This design was run with a modified .lib file in place of the original IHP SG13G2 PDK's. Gate delays, capacitances and power were changed (see the excerpt below), so these are not the results of the original IHP SG13G2. The PDK's .lef, .gds and wire RC files are unchanged.

**config.mk**
```make
export PLATFORM = ihp-sg13g2
export DESIGN_NAME = hazard_scheduler
export DESIGN_NICKNAME = d
export VERILOG_FILES = /design/src/rtl/hazard_scheduler.sv
export SDC_FILE = /design/constraint.sdc
export NUM_CORES = 1
export LEC_CHECK = 0
export ABC_CLOCK_PERIOD_IN_PS = 3700
export CORE_MARGIN = 24
export CORE_UTILIZATION = 45
export CTS_CLUSTER_SIZE = 4
export DETAILED_ROUTE_END_ITERATION = 8
export DONT_BUFFER_PORTS = 1
export LIB_FILES = /design/modified/sg13g2_stdcell_typ_1p20V_25C.lib
export PLACE_DENSITY = 0.66
export SYNTH_ARGS = -nofsm -noshare
export SYNTH_HDL_FRONTEND = slang
export SYNTH_SLANG_ARGS = --single-unit
```
**constraint.sdc**
```tcl
create_clock -name clk -period 3.7 [get_ports clk]
set_input_delay 0.555 -clock clk [delete_from_list [all_inputs] [get_ports clk]]
set_output_delay 0.555 -clock clk [all_outputs]
set_load 0.02 [all_outputs]
```
**src/rtl/hazard_scheduler.sv**
```systemverilog
// Decode-stage hazard controller: RAW stall/bubble sequencing against a
// 3-entry writer scoreboard (EX/MEM/WB) plus a fixed branch/jump shadow.
module hazard_scheduler #(
  parameter int unsigned BR_BUBBLES = 3,
  parameter bit          WB_BYPASS  = 1'b1
) (
  input  logic        clk,
  input  logic        rst_n,
  input  logic [31:0] instr,
  input  logic        instr_valid,
  input  logic        ext_hold,
  output logic        stall,
  output logic        bubble,
  output logic        issue,
  output logic        state,
  output logic [15:0] stall_count
);

  localparam int unsigned REG_W    = 5;
  localparam int unsigned CNT_W    = 16;
  localparam int unsigned SH_W     = 3;
  localparam int unsigned SB_DEPTH = 3;

  localparam logic [5:0] OP_RTYPE = 6'b000000;
  localparam logic [5:0] OP_LW    = 6'b100011;
  localparam logic [5:0] OP_ADDI  = 6'b001000;
  localparam logic [5:0] OP_ORI   = 6'b001101;
  localparam logic [5:0] OP_SW    = 6'b101011;
  localparam logic [5:0] OP_BEQ   = 6'b000100;
  localparam logic [5:0] OP_BNE   = 6'b000101;
  localparam logic [5:0] OP_J     = 6'b000010;

  typedef enum logic {RUN = 1'b0, SHADOW = 1'b1} state_t;

  typedef struct packed {
    logic             valid;
    logic [REG_W-1:0] rnum;
  } sb_entry_t;

  state_t            state_q, state_d;
  logic [SH_W-1:0]   shadow_q, shadow_d;
  logic [CNT_W-1:0]  count_q, count_d;
  sb_entry_t         sb_q [SB_DEPTH];
  sb_entry_t         sb_new;
  logic              sb_shift;
  logic              cnt_inc;
  logic              stall_c, bubble_c, issue_c;

  logic [REG_W-1:0]  rs, rt, rd;
  logic [REG_W-1:0]  src_a, src_b, dst;
  logic              use_a, use_b, use_dst, is_branch, is_jump;
  logic              raw_c;
  logic              unused_bits;

  assign rs = instr[25:21];
  assign rt = instr[20:16];
  assign rd = instr[15:11];
  assign unused_bits = ^instr[10:0];

  // Opcode decode into source/destination register usage
  always_comb begin
    src_a     = rs;
    src_b     = rt;
    dst       = rd;
    use_a     = 1'b0;
    use_b     = 1'b0;
    use_dst   = 1'b0;
    is_branch = 1'b0;
    is_jump   = 1'b0;
    case (instr[31:26])
      OP_RTYPE: begin
        use_a = 1'b1; use_b = 1'b1; use_dst = 1'b1; dst = rd;
      end
      OP_LW, OP_ADDI, OP_ORI: begin
        use_a = 1'b1; use_dst = 1'b1; dst = rt;
      end
      OP_SW: begin
        use_a = 1'b1; use_b = 1'b1;
      end
      OP_BEQ, OP_BNE: begin
        use_a = 1'b1; use_b = 1'b1; is_branch = 1'b1;
      end
      OP_J:    is_jump = 1'b1;
      default: ;
    endcase
  end

  function automatic logic reg_hit(input logic [REG_W-1:0] r,
                                   input sb_entry_t e0,
                                   input sb_entry_t e1,
                                   input sb_entry_t e2);
    return (r != '0) &&
           ((e0.valid && (e0.rnum == r)) ||
            (e1.valid && (e1.rnum == r)) ||
            (!WB_BYPASS && e2.valid && (e2.rnum == r)));
  endfunction

  assign raw_c = instr_valid && (state_q == RUN) &&
                 ((use_a && reg_hit(src_a, sb_q[0], sb_q[1], sb_q[2])) ||
                  (use_b && reg_hit(src_b, sb_q[0], sb_q[1], sb_q[2])));

  // Next-state, handshake outputs and scoreboard/counter control
  always_comb begin
    state_d   = state_q;
    shadow_d  = shadow_q;
    count_d   = count_q;
    stall_c   = 1'b0;
    bubble_c  = 1'b0;
    issue_c   = 1'b0;
    sb_shift  = 1'b0;
    sb_new    = '0;
    cnt_inc   = 1'b0;
    case (state_q)
      RUN: begin
        if (ext_hold) begin
          stall_c = 1'b1;
        end else if (raw_c) begin
          stall_c  = 1'b1;
          bubble_c = 1'b1;
          sb_shift = 1'b1;
          cnt_inc  = 1'b1;
        end else if (!instr_valid) begin
          bubble_c = 1'b1;
          sb_shift = 1'b1;
        end else begin
          issue_c      = 1'b1;
          sb_shift     = 1'b1;
          sb_new.valid = use_dst && (dst != '0);
          sb_new.rnum  = dst;
          if (is_branch && (BR_BUBBLES != 0)) begin
            shadow_d = SH_W'(BR_BUBBLES);
            state_d  = SHADOW;
          end else if (is_jump) begin
            shadow_d = SH_W'(1);
            state_d  = SHADOW;
          end
        end
      end
      SHADOW: begin
        stall_c = 1'b1;
        if (!ext_hold) begin
          bubble_c = 1'b1;
          sb_shift = 1'b1;
          cnt_inc  = 1'b1;
          shadow_d = shadow_q - SH_W'(1);
          if (shadow_q <= SH_W'(1)) begin
            shadow_d = '0;
            state_d  = RUN;
          end
        end
      end
      default: state_d = RUN;
    endcase
    if (cnt_inc && (count_q != '1)) begin
      count_d = count_q + CNT_W'(1);
    end
  end

  always_ff @(posedge clk or negedge rst_n) begin
    if (!rst_n) begin
      state_q  <= RUN;
      shadow_q <= '0;
      count_q  <= '0;
      for (int i = 0; i < SB_DEPTH; i++) begin
        sb_q[i] <= '0;
      end
    end else begin
      state_q  <= state_d;
      shadow_q <= shadow_d;
      count_q  <= count_d;
      if (sb_shift) begin
        sb_q[2] <= sb_q[1];
        sb_q[1] <= sb_q[0];
        sb_q[0] <= sb_new;
      end
    end
  end

  // Pipeline controls are held inactive while in reset
  assign stall       = rst_n & stall_c;
  assign bubble      = rst_n & bubble_c;
  assign issue       = rst_n & issue_c;
  assign state       = state_q;
  assign stall_count = count_q;

endmodule

```
**ihp-sg13g2_excerpts/config.mk**
```make
# Excerpt of ihp-sg13g2/config.mk
# The design's config.mk overrides what is set with ?=.
export DONT_USE_CELLS += \
sg13g2_lgcp_1 \
sg13g2_sighold \
sg13g2_slgcp_1 \
sg13g2_dfrbp_2
export IO_PLACER_V ?= Metal2
export IO_PLACER_H ?= Metal3
export MIN_ROUTING_LAYER    ?= Metal2
export MAX_ROUTING_LAYER    ?= Metal5
```
**ihp-sg13g2_excerpts/tech.lef**
```lef
# Excerpt of ihp-sg13g2/lef/sg13g2_tech.lef
LAYER Metal2
  TYPE ROUTING ;
  DIRECTION VERTICAL ;
  PITCH 0.48 ;
  WIDTH 0.20 ;
END Metal2
LAYER Metal3
  TYPE ROUTING ;
  DIRECTION HORIZONTAL ;
  PITCH 0.42 ;
  WIDTH 0.20 ;
END Metal3
LAYER Metal4
  TYPE ROUTING ;
  DIRECTION VERTICAL ;
  PITCH 0.48 ;
  WIDTH 0.20 ;
END Metal4
LAYER Metal5
  TYPE ROUTING ;
  DIRECTION HORIZONTAL ;
  PITCH 0.42 ;
  WIDTH 0.20 ;
END Metal5
# Excerpt of ihp-sg13g2/lef/sg13g2_stdcell.lef
SITE CoreSite
  CLASS CORE ;
  SIZE 0.48 BY 3.78 ;
END CoreSite
```
**ihp-sg13g2_excerpts/setRC.tcl**
```tcl
# Excerpt of ihp-sg13g2/setRC.tcl
# Resistance in kohm and capacitance in pF, per um of wire. Final timing uses extracted values instead.
set_layer_rc -layer Metal2 -resistance 2.53519E-03 -capacitance 1.69121E-04
set_layer_rc -layer Metal3 -resistance 1.54329E-03 -capacitance 1.82832E-04
set_layer_rc -layer Metal4 -resistance 6.31424E-04 -capacitance 1.66454E-04
set_layer_rc -layer Metal5 -resistance 6.84051E-04 -capacitance 8.57431E-05
set_wire_rc -signal -resistance 2.07259E-03 -capacitance 1.73072E-04
set_wire_rc -clock -resistance 2.48603E-03 -capacitance 1.44812E-04
```
**ihp-sg13g2_excerpts/modified/cells.lib**
```liberty
/* modified .lib (not the original values) */
/* An excerpt, not the whole library; the values are the modified ones that the flow read. Cells:
   for some kinds of gate, the type with the most instances after synthesis (run 1). It also covers
   part of the worst setup path after synthesis (run 1). Some of that path's arcs have their delay
   table, with only the index points near the path's slews and loads. Further tables are examples,
   with their first few index points only. Other cells, attributes and tables are omitted. */
/* /design/modified/sg13g2_stdcell_typ_1p20V_25C.lib (modified) */
library (sg13g2_stdcell_typ_1p20V_25C) {
  delay_model : table_lookup;
  capacitive_load_unit (1,pf);
  leakage_power_unit : "1pW";
  time_unit : "1ns";
  voltage_unit : "1V";
  input_threshold_pct_fall : 50;
  input_threshold_pct_rise : 50;
  nom_voltage : 1.2;
  output_threshold_pct_fall : 50;
  output_threshold_pct_rise : 50;
  slew_lower_threshold_pct_fall : 20;
  slew_lower_threshold_pct_rise : 20;
  slew_upper_threshold_pct_fall : 80;
  slew_upper_threshold_pct_rise : 80;
  power_lut_template (POWER_7x7ds1) {
    variable_1 : input_transition_time;
    variable_2 : total_output_net_capacitance;
  }
  lu_table_template (TIMING_DELAY_7x7ds1) {
    variable_1 : input_net_transition;
    variable_2 : total_output_net_capacitance;
  }
  power_lut_template (passive_POWER_7x1ds1) {
    variable_1 : input_transition_time;
  }
  cell (sg13g2_a21oi_1) {
    area : 9.072;
    cell_leakage_power : 219.796;
    pin (Y) {
      direction : "output";
      function : "!((A1*A2)+B1)";
    }
    pin (A1) {
      direction : "input";
      capacitance : 0.00298378;
    }
    pin (A2) {
      direction : "input";
      capacitance : 0.003019;
    }
    pin (B1) {
      direction : "input";
      capacitance : 0.00284951;
    }
  }
  cell (sg13g2_a21oi_2) {
    area : 14.5152;
    pin (Y) {
      direction : "output";
      function : "!((A1*A2)+B1)";
      timing () {
        related_pin : "A2";
        timing_sense : negative_unate;
        timing_type : combinational;
        cell_fall (TIMING_DELAY_7x7ds1) {
          index_1 ("0.0186, 0.0966, 0.174, 0.3294");
          index_2 ("0.001, 0.0468");
          values ( \
            "0.0309511, 0.104823", \
            "0.0522124, 0.133237", \
            "0.0658438, 0.157761", \
            "0.0845804, 0.198261" \
          );
        }
      }
    }
    pin (A1) {
      direction : "input";
      capacitance : 0.00575491;
    }
    pin (A2) {
      direction : "input";
      capacitance : 0.00601948;
    }
    pin (B1) {
      direction : "input";
      capacitance : 0.00558371;
    }
  }
  cell (sg13g2_and2_1) {
    area : 9.072;
    cell_leakage_power : 161.004;
    pin (X) {
      direction : "output";
      function : "(A*B)";
    }
    pin (A) {
      direction : "input";
      capacitance : 0.00282224;
    }
    pin (B) {
      direction : "input";
      capacitance : 0.00281509;
    }
  }
  cell (sg13g2_and3_1) {
    area : 12.7008;
    pin (X) {
      direction : "output";
      function : "(A*B*C)";
      timing () {
        related_pin : "B";
        timing_sense : positive_unate;
        timing_type : combinational;
        cell_rise (TIMING_DELAY_7x7ds1) {
          index_1 ("0.0186, 0.0966, 0.174");
          index_2 ("0.001, 0.0234, 0.039");
          values ( \
            "0.106042, 0.186792, 0.233984", \
            "0.138866, 0.220387, 0.267619", \
            "0.163235, 0.246538, 0.293876" \
          );
        }
      }
    }
    pin (A) {
      direction : "input";
      capacitance : 0.00281465;
    }
    pin (B) {
      direction : "input";
      capacitance : 0.002791;
    }
    pin (C) {
      direction : "input";
      capacitance : 0.00279995;
    }
  }
  cell (sg13g2_buf_1) {
    area : 7.2576;
    cell_leakage_power : 123.555;
    pin (X) {
      direction : "output";
      function : "A";
    }
    pin (A) {
      direction : "input";
      capacitance : 0.00224076;
    }
  }
  cell (sg13g2_buf_4) {
    area : 14.5152;
    pin (X) {
      direction : "output";
      function : "A";
      timing () {
        related_pin : "A";
        timing_sense : positive_unate;
        timing_type : combinational;
        cell_fall (TIMING_DELAY_7x7ds1) {
          index_1 ("0.0186, 0.0966, 0.174");
          index_2 ("0.001, 0.0936");
          values ( \
            "0.0611957, 0.124113", \
            "0.0978482, 0.161754", \
            "0.122034, 0.187985" \
          );
        }
      }
    }
    pin (A) {
      direction : "input";
      capacitance : 0.00366513;
    }
  }
  cell (sg13g2_dfrbpq_1) {
    area : 48.9888;
    cell_leakage_power : 847.457;
    pin (Q) {
      direction : "output";
      function : "IQ";
      timing () {
        related_pin : "CLK";
        timing_sense : non_unate;
        timing_type : rising_edge;
        cell_rise (TIMING_DELAY_7x7ds1) {
          index_1 ("0.0186, 0.0966, 0.174");
          index_2 ("0.001, 0.0234");
          values ( \
            "0.12036, 0.170598", \
            "0.14929, 0.199971", \
            "0.169055, 0.219643" \
          );
        }
      }
    }
    pin (CLK) {
      direction : "input";
      capacitance : 0.00276968;
      internal_power () {
        rise_power (passive_POWER_7x1ds1) {
          index_1 ("0.0186, 0.0966, 0.174");
          values ( \
            "0.00938978, 0.00906142, 0.00908386" \
          );
        }
      }
    }
    pin (D) {
      direction : "input";
      capacitance : 0.00141962;
    }
    pin (RESET_B) {
      direction : "input";
      capacitance : 0.00508666;
    }
    ff (IQ,IQN) {
      clear : "RESET_B'";
      clocked_on : "CLK";
      next_state : "D";
    }
  }
  cell (sg13g2_inv_1) {
    area : 5.4432;
    cell_leakage_power : 115.926;
    pin (Y) {
      direction : "output";
      function : "!(A)";
      timing () {
        related_pin : "A";
        timing_sense : negative_unate;
        timing_type : combinational;
        cell_rise (TIMING_DELAY_7x7ds1) {
          index_1 ("0.0186, 0.0966");
          index_2 ("0.001, 0.0234");
          values ( \
            "0.0199478, 0.08235", \
            "0.0386384, 0.123558" \
          );
        }
      }
    }
    pin (A) {
      direction : "input";
      capacitance : 0.00344094;
    }
  }
  cell (sg13g2_mux2_1) {
    area : 18.144;
    cell_leakage_power : 386.752;
    pin (X) {
      direction : "output";
      function : "(!S*A0)+(S*A1)";
      timing () {
        related_pin : "A0";
        timing_sense : positive_unate;
        timing_type : combinational;
        cell_rise (TIMING_DELAY_7x7ds1) {
          index_1 ("0.0186, 0.0966, 0.174");
          index_2 ("0.001, 0.0234");
          values ( \
            "0.0637652, 0.120764", \
            "0.0924288, 0.149696", \
            "0.111934, 0.169922" \
          );
        }
      }
      internal_power () {
        related_pin : "S";
        rise_power (POWER_7x7ds1) {
          index_1 ("0.0186, 0.0966, 0.174");
          index_2 ("0.001, 0.0234, 0.039");
          values ( \
            "0.00925831, 0.00964652, 0.00967457", \
            "0.00916514, 0.00953366, 0.00959323", \
            "0.00913331, 0.00942962, 0.00949246" \
          );
        }
      }
    }
    pin (A0) {
      direction : "input";
      capacitance : 0.00347569;
    }
    pin (A1) {
      direction : "input";
      capacitance : 0.00360576;
    }
    pin (S) {
      direction : "input";
      capacitance : 0.00631289;
    }
  }
  cell (sg13g2_nand2_1) {
    area : 7.2576;
    cell_leakage_power : 176.303;
    pin (Y) {
      direction : "output";
      function : "!(A*B)";
      timing () {
        related_pin : "A";
        timing_sense : negative_unate;
        timing_type : combinational;
        cell_rise (TIMING_DELAY_7x7ds1) {
          index_1 ("0.0186, 0.0966");
          index_2 ("0.001, 0.0234");
          values ( \
            "0.022718, 0.0868603", \
            "0.0437056, 0.129513" \
          );
        }
      }
    }
    pin (A) {
      direction : "input";
      capacitance : 0.00354969;
    }
    pin (B) {
      direction : "input";
      capacitance : 0.00366309;
    }
  }
  cell (sg13g2_nor2b_2) {
    area : 12.7008;
    pin (Y) {
      direction : "output";
      function : "!(A+!B_N)";
      timing () {
        related_pin : "A";
        timing_sense : negative_unate;
        timing_type : combinational;
        cell_rise (TIMING_DELAY_7x7ds1) {
          index_1 ("0.0186, 0.0966, 0.174");
          index_2 ("0.001, 0.0468");
          values ( \
            "0.0316436, 0.171926", \
            "0.0528445, 0.20831", \
            "0.0635543, 0.242897" \
          );
        }
      }
    }
    pin (A) {
      direction : "input";
      capacitance : 0.00754329;
    }
    pin (B_N) {
      direction : "input";
      capacitance : 0.00356503;
    }
  }
  cell (sg13g2_nor4_1) {
    area : 10.8864;
    cell_leakage_power : 196.531;
    pin (Y) {
      direction : "output";
      function : "!(A+B+C+D)";
    }
    pin (A) {
      direction : "input";
      capacitance : 0.00397238;
    }
    pin (B) {
      direction : "input";
      capacitance : 0.00399399;
    }
    pin (C) {
      direction : "input";
      capacitance : 0.0039532;
    }
    pin (D) {
      direction : "input";
      capacitance : 0.00376734;
    }
  }
  cell (sg13g2_o21ai_1) {
    area : 9.072;
    cell_leakage_power : 219.087;
    pin (Y) {
      direction : "output";
      function : "!((A1+A2)*B1)";
      timing () {
        related_pin : "A2";
        timing_sense : negative_unate;
        timing_type : combinational;
        cell_rise (TIMING_DELAY_7x7ds1) {
          index_1 ("0.0186, 0.0966, 0.174");
          index_2 ("0.001, 0.0234, 0.039");
          values ( \
            "0.0567293, 0.209873, 0.314024", \
            "0.0852605, 0.244432, 0.348925", \
            "0.105286, 0.278191, 0.383108" \
          );
        }
      }
    }
    pin (A1) {
      direction : "input";
      capacitance : 0.00407958;
    }
    pin (A2) {
      direction : "input";
      capacitance : 0.00404213;
    }
    pin (B1) {
      direction : "input";
      capacitance : 0.00388365;
    }
  }
  cell (sg13g2_or2_1) {
    area : 9.072;
    cell_leakage_power : 155.108;
    pin (X) {
      direction : "output";
      function : "(A+B)";
      timing () {
        related_pin : "A";
        timing_sense : positive_unate;
        timing_type : combinational;
        cell_rise (TIMING_DELAY_7x7ds1) {
          index_1 ("0.0186, 0.0966");
          index_2 ("0.001, 0.0234");
          values ( \
            "0.0326927, 0.0709578", \
            "0.0542476, 0.0928162" \
          );
        }
      }
    }
    pin (A) {
      direction : "input";
      capacitance : 0.0029625;
    }
    pin (B) {
      direction : "input";
      capacitance : 0.00275654;
    }
  }
  cell (sg13g2_xor2_1) {
    area : 14.5152;
    cell_leakage_power : 293.859;
    pin (X) {
      direction : "output";
      function : "(A^B)";
      timing () {
        related_pin : "A";
        timing_sense : non_unate;
        timing_type : combinational;
        cell_rise (TIMING_DELAY_7x7ds1) {
          index_1 ("0.0186, 0.0966");
          index_2 ("0.001, 0.0234");
          values ( \
            "0.0446319, 0.144907", \
            "0.0663781, 0.170063" \
          );
        }
      }
      internal_power () {
        related_pin : "B";
        rise_power (POWER_7x7ds1) {
          index_1 ("0.0186, 0.0966");
          index_2 ("0.001, 0.0234, 0.039");
          values ( \
            "0.0052693, 0.00495882, 0.0047983", \
            "0.00475255, 0.00471138, 0.00460767" \
          );
        }
      }
    }
    pin (A) {
      direction : "input";
      capacitance : 0.00591763;
    }
    pin (B) {
      direction : "input";
      capacitance : 0.00528968;
    }
  }
}
```
(results with the modified .lib)
# The excerpt's cells in the synthesized netlist (run 1)
# lib_cell count area_um2
set synth_cells_by_type {}
lappend synth_cells_by_type {dfrbpq_1 32 1567.6}
lappend synth_cells_by_type {xor2_1 26 377.4}
lappend synth_cells_by_type {nor4_1 18 196.0}
lappend synth_cells_by_type {nand2_1 17 123.4}
lappend synth_cells_by_type {mux2_1 15 272.2}
lappend synth_cells_by_type {inv_1 13 70.8}
lappend synth_cells_by_type {o21ai_1 12 108.9}
lappend synth_cells_by_type {a21oi_1 8 72.6}
lappend synth_cells_by_type {buf_1 8 58.1}
lappend synth_cells_by_type {and2_1 5 45.4}
lappend synth_cells_by_type {or2_1 5 45.4}
lappend synth_cells_by_type {and3_1 3 38.1}
lappend synth_cells_by_type {buf_4 2 29.0}
lappend synth_cells_by_type {a21oi_2 1 14.5}
lappend synth_cells_by_type {nor2b_2 1 12.7}
lappend synth_cells_by_type {{types not in the excerpt (15)} 63 663.9}
lappend synth_cells_by_type {total 229 3695.7}

# Worst setup path after synthesis (run 1), arc by arc
# No wires, ideal clock.
dict set report synth_path_start {
  path_type {input -> output}
  port_arrival_ns 0.5550
}
# lib_cell arc edge_in_out input_slew_ns fanout output_load_pF cell_delay_ns
set synth_path_arcs {}
lappend synth_path_arcs {buf_4 {A to X} {fall to fall} 0.0000 7 0.0304 0.0723}
lappend synth_path_arcs {nor2b_2 {A to Y} {fall to rise} 0.0365 5 0.0176 0.0884}
lappend synth_path_arcs {and3_1 {B to X} {rise to rise} 0.0943 1 0.0042 0.1495}
lappend synth_path_arcs {o21ai_1 {A1 to Y} {rise to fall} 0.0416 1 0.0038 0.0645}
lappend synth_path_arcs {o21ai_1 {A2 to Y} {fall to rise} 0.0469 3 0.0129 0.1496}
lappend synth_path_arcs {a21oi_2 {A2 to Y} {rise to fall} 0.1584 9 0.0356 0.1309}
lappend synth_path_arcs {buf_4 {A to X} {fall to fall} 0.0996 10 0.0450 0.1292}
lappend synth_path_arcs {nor2b_1 {B_N to Y} {fall to fall} 0.0493 1 0.0038 0.0812}
lappend synth_path_arcs {nor2b_1 {A to Y} {fall to rise} 0.0464 1 0.0200 0.1646}
dict set report synth_path_end {
  arrival_time_ns 1.5853
  required_ns 3.1450
  slack_ns 1.5597
}

(results with the modified .lib)
==> run metrics, run 1 <==
CTS resizes 0; global-route wire length before repair between 10000 and 15000 um; fin nets around 270; Area Overhead vs Synth 1.72%; WP data required around 3.1 ns; Pre-Repair DR Iteration Count 4; Mapped Nets ~270; placed cell count about 220; number of I/O port buffers 0; Critical path buffers and inverters 0; Final Slew Violations 0; hold_buf cts 0; Placed Area ~3600 um^2; wl on Metal2 between 3000 and 4000 um; final non-filler cell total between 200 and 250; Metal3 routed WL 2770 um; Core Region a little under 8000 um^2; Vias per Instance between 6 and 7; Die Ht roughly 140 um; largest net degree at the start of global routing 43; Flop pwr share 0.613; Mapped Area roughly 3700 um^2; Yosys top cell by area dfrbpq_1; mean routed wirelength per cell slightly below 30 um; final hold violation count 0; Metal4 Routed Length 63 um; switching part of the total 0.267; Net Sw Power between 0.2 and 0.25 mW; maximum VDD drop between 1.5 and 2 mV; CTS Sinks 32; fraction of layout cells with a size suffix above 1 0.0563; CTS tree built; register area share after synthesis 0.424; yosys warns 1; Pleak 395 nW; Synth Area per Inst ~16 um^2; critical path class input port to primary output; Slew HR 0.839; unrepaired setup endpoints after global routing no; buffer count from post-CTS setup fixing 0; clock group share of total power 0.209; Post-Place Setup Slack ~1.5 ns; R2R Setup Slk roughly 2.1 ns; RePlAce Congestion 0.512; Final setup viols 0; Max Clock Freq between 400 and 500 MHz; Top cell by count, worst path o21ai_1; Worst EP arrival roughly 1.6 ns; full die area 19200 um^2; Max stage delay on crit path ~0.27 ns; CTS max path bufs 2; total track usage 0.0506; row cnt 23; clock latency at the later pin of the worst-skew pair around 0.21 ns; design area ~3800 um^2; H-tree depth 3; flip-flop and latch count after synthesis 32; synth top area cells dfrbpq_1, xor2_1, mux2_1, nor4_1, nand2_1; Root Buffer buf_4; ys flop type dfrbpq_1; worst slew pin tran approximately 0.40 ns; initial antenna violation count 0; P_int between 0.6 and 0.7 mW; dominant cell by count in the synthesized netlist dfrbpq_1; CTS buffer count 9; vias in the first global route approximately 1600; clock skew ~0.004 ns; startpoint types input port; gr ovfl total 0; min cycle time layout ~2.2 ns; Worst-path clk slew around 0.040 ns; type of the tightest min-delay check register to register; hpwl dp ~5000 um; period utilization 0.592; Iter 0 DRT Violations 97; CP Capture Type primary output; worst-path fanout max 8; DRC 0; outcome finished clean; critical path cell sequence nor2b_2 > and3_1 > o21ai_1 > o21ai_1 > a21oi_1 > nor2b_1; Distinct cells, synth 30; vias 1566; Max-cap violations 0; # Taps 0; IO Pins 56; slowest stage cell, crit path nor2b_1; Starting Density 0.471; post-route setup slack ~1.5 ns; Setup TNS 0 ns; pwr dens roughly 230 nW/um^2; ANT nets after route 0; final WL around 6700 um; Antenna diodes 0; Post-synth top cells dfrbpq_1, xor2_1, nor4_1; Cells after Synth about 230; cell class contributing the biggest share of worst-path delay simple AND/OR/NAND/NOR gates; die width around 140 um; pins over their fanout limit 0; Logic pwr share 0.179; Yosys top cell area share 0.424
==> cell usage in the layout, fill, tap and decap left out, types with 2 or more instances in the layout <==
cell	netlist	layout
nand2b_1	7	7
o21ai_1	12	12
nor2b_1	6	6
nor4_1	18	18
a21oi_1	8	8
buf_4	2	9
xnor2_1	5	5
inv_1	13	13
mux2_1	15	15
xor2_1	26	26
dfrbpq_1	32	32
nand3_1	5	5
a21o_1	2	2
a22oi_1	5	5
nand3b_1	2	2
buf_1	8	4
or4_1	2	2
and2_1	5	5
or2_1	5	5
a221oi_1	2	2
nor4_2	2	2
nand4_1	4	4
nor3_1	9	9
and3_1	3	3
nor2_1	10	10
nand2_1	17	17
==> flip-flops by register name (all words and copies together) (netlist names) <==
name / count
stall_count: 16
shadow_q: 3
state: 1
sb_q: 12
==> logic make-up after synthesis <==
| kind of cell | share of synthesized area |
|---|---|
| buf+inv | 0.0452 |
| flops | 0.424 |
| mux | 0.0736 |
| compound gates | 0.0824 |
| xor+xnor | 0.122 |
| simple gates | 0.253 |
==> metrics by stage <==
step | utilization | hold WS [ns] | power [mW]
after floorplan | - | 0.220 | 0.665
after CTS | 0.479 | 0.250 | 0.881
final | 0.479 | 0.250 | 0.873
after detailed placement | 0.463 | 0.240 | 0.696
after global routing | 0.479 | 0.264 | 0.920
after global placement | 0.463 | 0.231 | 0.692
==> worst paths after layout <==
path                                       end  depth (start not counted)            from
worst min-delay path                  sb_q[11]                          2        sb_q[11]
min in group asynchronous       stall_count[7]                          0           rst_n
worst max register to register  stall_count[4]                          7  stall_count[0]
worst min register to register        sb_q[11]                          2        sb_q[11]
max in group asynchronous       stall_count[9]                          0           rst_n
worst max-delay path                    bubble                          6       instr[26]
==> worst min-delay path, stage by stage (launching register included) <==
cell	delay (ns)
dfrbpq_1	0.14
nand2_1	0.04
o21ai_1	0.04
==> layer usage <==
| metal | vias up | track usage | part of all wire |
|---|---|---|---|
| Metal1 | 836 | - | - |
| Metal2 | 711 | 0.131 | 0.58 |
| Metal3 | 19 | 0.0778 | 0.41 |
| Metal4 | 0 | 0 | 0.0094 |
| Metal5 | - | 0 | 0 |
==> final cells by class <==
class / count / area [um^2]
fill: 471 / 4090
inverter: 13 / 70.8
clock buffer: 9 / 131
sequential: 32 / 1570
multi-input combinational: 173 / 1960
timing repair buffer: 4 / 29.0
==> power groups by stage <==
stage	Combinational (mW)	Sequential (mW)	Clock, mW
CTS	0.157	0.536	0.187
finish	0.156	0.535	0.182
global placement	0.153	0.539	0
detailed placement	0.155	0.541	0
global route	0.176	0.543	0.201
floorplan	0.138	0.527	0
Note: power is estimated with default switching activity, not from simulation.
==> run 2, diff against run 1 <==
ABC_CLOCK_PERIOD_IN_PS = 1920   (was 3700)
PLACE_DENSITY = 0.69   (was 0.66)
clock period = 1.92 ns   (was 3.7 ns; I/O delays follow)
(results with the modified .lib)
==> run 2 against run 1 <==
  * Setup slack lost 1.2 ns
  * Critical path depth grew 1
  * Register-to-register slack lost 1.7 ns
  * Flip-flop and latch count is the same
  * Cell count grew 1.7%
  * Clock power grew 91%
  * Core utilization grew 0.37 points
==> run metrics, run 2 (synthesis gave the netlist of run 1 again) <==
hpwl dp 5090 um (+1.0%); largest net degree at the start of global routing 43 (unchanged); post-route setup slack 0.290 ns (-1.22 ns); die width 139 um (unchanged); Logic pwr share 0.180 (about the same); vias in the first global route 1625 (-0.73%); DRC 0 (unchanged); Max stage delay on crit path 0.19 ns (-0.08 ns); total track usage 0.0492 (-0.00135); type of the tightest min-delay check input port to asynchronous set/reset pin; Pleak 394 nW (-0.31%); Pre-Repair DR Iteration Count 4 (unchanged); fraction of layout cells with a size suffix above 1 0.0553 (-0.000958); slowest stage cell, crit path o21ai_1; number of I/O port buffers 0 (unchanged); Die Ht 139 um (unchanged); clock skew 0.00277 ns (-0.00125 ns); Flop pwr share 0.614 (about the same); Iter 0 DRT Violations 86 (-11%); Critical path buffers and inverters 0 (unchanged); Worst EP arrival 1.34 ns (-0.30 ns); Final setup viols 0 (unchanged); worst r2r path cells 6 (-1); ANT nets after route 0 (unchanged); cell class contributing the biggest share of worst-path delay simple AND/OR/NAND/NOR gates; final WL 6620 um (-1.2%); H-tree depth 3 (unchanged); CTS tree built; Placed Area 3660 um^2 (+0.80%); maximum VDD drop 4.76 mV (+180%); worst-path fanout max 7 (-1); fin nets 273 (+1.5%); hold_buf cts 0 (unchanged); CTS max path bufs 2 (unchanged); WP data required 1.63 ns (-1.51 ns); startpoint types register; Worst-path clk slew 0.04 ns (about the same); Final Slew Violations 0 (unchanged); final non-filler cell total 235 (+1.7%); FILL cells 466 (-1.1%); design area 3790 um^2 (+0.77%); full die area 19200 um^2 (unchanged); Starting Density 0.471 (unchanged); initial antenna violation count 0 (unchanged); global-route wire length before repair 10600 um (-3.6%); unrepaired setup endpoints after global routing no; Area Overhead vs Synth 2.50%; worst slew pin tran 0.410 ns (+0.00604 ns); mean routed wirelength per cell 28.2 um (-2.9%); Post-Place Setup Slack 0.247 ns (-1.24 ns); Slew HR 0.837 (-0.00241); Antenna diodes 0 (unchanged); R2R Setup Slk 0.39 ns (-1.67 ns); pins over their fanout limit 0 (unchanged); hold_ws 0.151 ns (-0.0984 ns); placed cell count 226 (+1.8%); max reg flops 16 (unchanged); CTS Sinks 32 (unchanged); critical path class register to primary output; outcome finished clean; RePlAce Congestion 0.486 (-5.2%); # Taps 0 (unchanged); CTS resizes 0 (unchanged); CP Capture Type primary output; CTS buffer count 9 (unchanged); clock latency at the later pin of the worst-skew pair 0.21 ns (about the same); final hold violation count 0 (unchanged); gr ovfl total 0 (unchanged); clock group share of total power 0.206 (-0.003); Vias per Instance 6.78 (about the same); period utilization 0.849; buffer count from post-CTS setup fixing 0 (unchanged); reg-to-reg endpoint stall_count[3]; row cnt 23 (unchanged); pwr dens 445 nW/um^2 (+92%); Top cell by count, worst path nor2b_1; IO Pins 56 (unchanged); vias 1594 (+1.8%); Max Clock Freq about 610 MHz; critical path cell sequence xor2_1 > nor4_1 > a22oi_1 > o21ai_1 > a21oi_2 > nor2b_1 > nor2b_1; worst r2r src stall_count[2]; Tot Pwr 1.69 mW (+93%); Root Buffer buf_4; Max-cap violations 0 (unchanged); most frequent cells in the layout dfrbpq_1, xor2_1, nor4_1; final core utilization 0.483 (+0.00370); most common cell after layout, fill and taps aside dfrbpq_1; min cycle time layout about 1.6 ns; Core Region 7850 um^2 (unchanged); P_int 1.24 mW (+94%); Net Sw Power 0.446 mW (+92%); switching part of the total 0.265 (-0.00247); Setup TNS 0 ns (unchanged)
[run 2: cell types whose count changed in the layout (fill, tap and decap cells not counted)]
cell   previous run  this run
buf_1             4         8
[run 2: how the worst max path moves through the flow]
stage | from | endpoint | slack (ns) | cells after the start
after global placement | instr[26] | stall_count[14] | 0.27 | 9
after CTS | sb_q[13] | stall | 0.25 | 7
after global routing | sb_q[13] | stall | 0.09 | 7
after floorplan | instr[28] | stall | 0.31 | 9
final | sb_q[13] | stall | 0.29 | 7
after detailed placement | instr[26] | stall_count[14] | 0.25 | 9
[run 2: final cells by class]
class	count	area [um^2]	share of cell area
flip-flops and latches	32	1570	0.414
multi-input cells	173	1960	0.518
inverters	13	70.8	0.0187
repair buffers	8	58.1	0.0153
clock buffers	9	131	0.0345
[run 2: metal layers]
layer	global-route usage	part of all wire	vias to the layer above	wire length, um
Metal5	0	0	-	0
Metal4	0	0.016	0	107
Metal3	0.0758	0.44	28	2890
Metal2	0.127	0.55	722	3630
Metal1	-	-	844	-
[run 2: power groups by stage]
stage | Sequential (mW) | Clock (mW) | Combinational, mW
after floorplan | 1.01 | 0 | 0.266
after global placement | 1.04 | 0 | 0.296
after detailed placement | 1.05 | 0 | 0.304
after CTS | 1.04 | 0.362 | 0.306
after global routing | 1.05 | 0.391 | 0.341
final | 1.04 | 0.348 | 0.304
[run 2: worst reg2reg max path, stage delays in order, from the launching register on]
cell,delay (ns)
dfrbpq_1,0.22
and4_1,0.25
nand4_1,0.21
nor3_1,0.40
buf_1,0.21
nor4_1,0.07
xor2_1,0.08
==> run 3, diff against run 2 <==
ABC_CLOCK_PERIOD_IN_PS = 1500   (was 1920)
PLACE_DENSITY = 0.66   (was 0.69)
clock period = 1.5 ns   (was 1.92 ns; I/O delays follow)
(results with the modified .lib)
==> run 3 against run 2 <==
  * Combinational power rose by 71%
  * Power rose by 32%
  * Cell count is 5.1% higher
  * Sequential share of layout area decreased by 1.5 points
  * Clock power is 29% higher
  * Hold slack worse by 0.064 ns
  * Critical path depth increased by 2
  * Cell area increased by 4.4%
  * Register-to-register slack got worse by 0.20 ns
  * Die area unchanged
  * Clock-buffer cell count unchanged
  * First-iteration DRC count grew 66%
  * Critical path type unchanged
==> run metrics, run 3 (synthesis gave the netlist of run 1 again) <==
pins over their fanout limit 0 (unchanged); Metal3 routed WL 2780 um (-3.8%); row cnt 23 (unchanged); startpoint types register; most common cell after layout, fill and taps aside dfrbpq_1; cell class contributing the biggest share of worst-path delay buffers and inverters; Max Clock Freq 715 MHz; ANT nets after route 0 (unchanged); initial antenna violation count 0 (unchanged); gr ovfl total 0 (unchanged); vias 1614 (+1.3%); post-route setup slack 0.102 ns (-0.188 ns); Tot Pwr 2.23 mW (+32%); fraction of layout cells with a size suffix above 1 0.117 (+0.0621); H-tree depth 3 (unchanged); worst slew pin tran 0.250 ns (-0.160 ns); slowest stage cell, crit path nor4_1; CP Capture Type primary output; Antenna diodes 0 (unchanged); Vias per Instance 6.53 (-3.7%); max reg flops 16 (unchanged); Setup TNS 0 ns (unchanged); full die area 19200 um^2 (unchanged); Worst-path clk slew 0.04 ns (about the same); Starting Density 0.471 (unchanged); Pre-Repair DR Iteration Count 4 (unchanged); wl on Metal2 3990 um (+10%); Max-cap violations 0 (unchanged); total track usage 0.0518 (+0.00254); most frequent cells in the layout dfrbpq_1, xor2_1, nand2_1, buf_1, mux2_1; CTS Sinks 32 (unchanged); FILL cells 462 (-0.86%); # Taps 0 (unchanged); Root Buffer buf_4; Slew HR 0.900 (+0.0636); Die Ht 139 um (unchanged); CTS tree built; CTS max path bufs 2 (unchanged); vias in the first global route 1699 (+4.6%); RePlAce Congestion 0.512 (+5.4%); unrepaired setup endpoints after global routing yes; Critical Path Start sb_q[15]; min cycle time layout 1.40 ns; Iter 0 DRT Violations 143 (+66%); hold_buf cts 0 (unchanged); fin nets 285 (+4.4%); critical path cell sequence buf_1 > xor2_1 > nor4_1 > a22oi_1 > o21ai_1 > buf_2 > a21oi_2 > nor2b_1 > buf_2; maximum VDD drop 6.18 mV (+30%); Critical path buffers and inverters 3 (+3); Core Region 7850 um^2 (unchanged); period utilization 0.932; P_int 1.63 mW (+31%); Pleak 379 nW (-3.7%); type of the tightest min-delay check input port to asynchronous set/reset pin; Post-Place Setup Slack 0.0151 ns (-0.232 ns); Metal4 Routed Length 121 um (+13%); Net Sw Power 0.605 mW (+35%); Flop pwr share 0.567 (-0.047); die width 139 um (unchanged); Reg area 1580 um^2 (+0.58%); pwr dens 564 nW/um^2 (+27%); global-route wire length before repair 11000 um (+4.6%); Area Overhead vs Synth 7.02%; largest net degree at the start of global routing 43 (unchanged); hpwl dp 5100 um (+0.27%); Worst EP arrival 1.17 ns (-0.17 ns); CTS buffer count 9 (unchanged); Final setup viols 0 (unchanged); worst-path fanout max 4 (-3); reg-to-reg endpoint stall_count[1]; final WL 6890 um (+4.0%); WP data required 1.27 ns (-0.36 ns); critical path class register to primary output; R2R Setup Slk 0.19 ns (-0.20 ns); mean routed wirelength per cell 27.9 um (-1.0%); Max stage delay on crit path 0.16 ns (-0.03 ns); footprint of the multi-input gates 2030 um^2 (+3.3%); worst r2r src sb_q[15]; worst r2r path cells 10 (+4); outcome finished clean; number of I/O port buffers 0 (unchanged); clock latency at the later pin of the worst-skew pair 0.21 ns (about the same); Logic pwr share 0.233 (+0.053); final hold violation count 0 (unchanged); clock group share of total power 0.200 (-0.006); Top cell by count, worst path buf_2; DRC 0 (unchanged); IO Pins 56 (unchanged); Final Slew Violations 0 (unchanged); switching part of the total 0.271 (+0.00619); clock skew 0.00302 ns (+0.000256 ns)
run 3: cell count changes in the layout (fill, tap and decap cells not counted):
cell,change
and2_2,+1
a21oi_2,+1
nor2b_1,-1
dfrbpq_1,-5
a21oi_1,-1
and2_1,-1
nor2b_2,+1
buf_2,+3
buf_1,+9
dfrbpq_2,+5
nor4_2,+5
nor4_1,-5
run 3: final cells by class:
cell class	count	share of cell area
clock buffer	9	0.0330
timing repair buffer	20	0.0381
inverter	13	0.0179
sequential	32	0.399
multi-input combinational	173	0.512
run 3: how the worst max path moves through the flow:
stage | slack (ns) | to | depth (start not counted)
6_report | 0.10 | bubble | 9
5_1_grt | -0.04 | bubble | 8
4_1_cts | 0.004 | bubble | 8
3_5_place_dp | 0.02 | stall_count[8] | 8
3_3_place_gp | 0.06 | stall_count[6] | 8
2_1_floorplan | 0.02 | stall | 9
run 3: per-layer routing:
| layer | part of all wire | GRT usage | vias up |
|---|---|---|---|
| Metal5 | 0 | 0 | - |
| Metal4 | 0.018 | 0 | 0 |
| Metal2 | 0.58 | 0.138 | 721 |
| Metal3 | 0.40 | 0.0767 | 31 |
| Metal1 | - | - | 862 |
run 3: through the flow:
stage,std cells,cell area (um^2),hold WS [ns],util
global route,247,3960,0.0745,0.504
finish,247,3960,0.0870,0.504
detailed placement,234,3720,0.240,0.474
global placement,234,3720,0.231,0.474
CTS,243,3850,0.0923,0.491
floorplan,229,3700,0.220,-
run 3: what timing repair did:
| item | in CTS | in global routing |
|---|---|---|
| gates resized for setup | 1 | 14 |
| setup endpoints to repair | 1 | 11 |
| setup buffers | 0 | 4 |
| pin swaps | 0 | 6 |
| endpoints found under the hold margin | 0 | 0 |
run 3: power by group through the flow:
stage          sequential, mW  combinational, mW  clock, mW
4_1_cts                  1.27              0.483      0.461
6_report                 1.27              0.519      0.448
5_1_grt                  1.28              0.584      0.496
2_1_floorplan            1.30              0.340          0
3_5_place_dp             1.28              0.477          0
3_3_place_gp             1.27              0.470          0
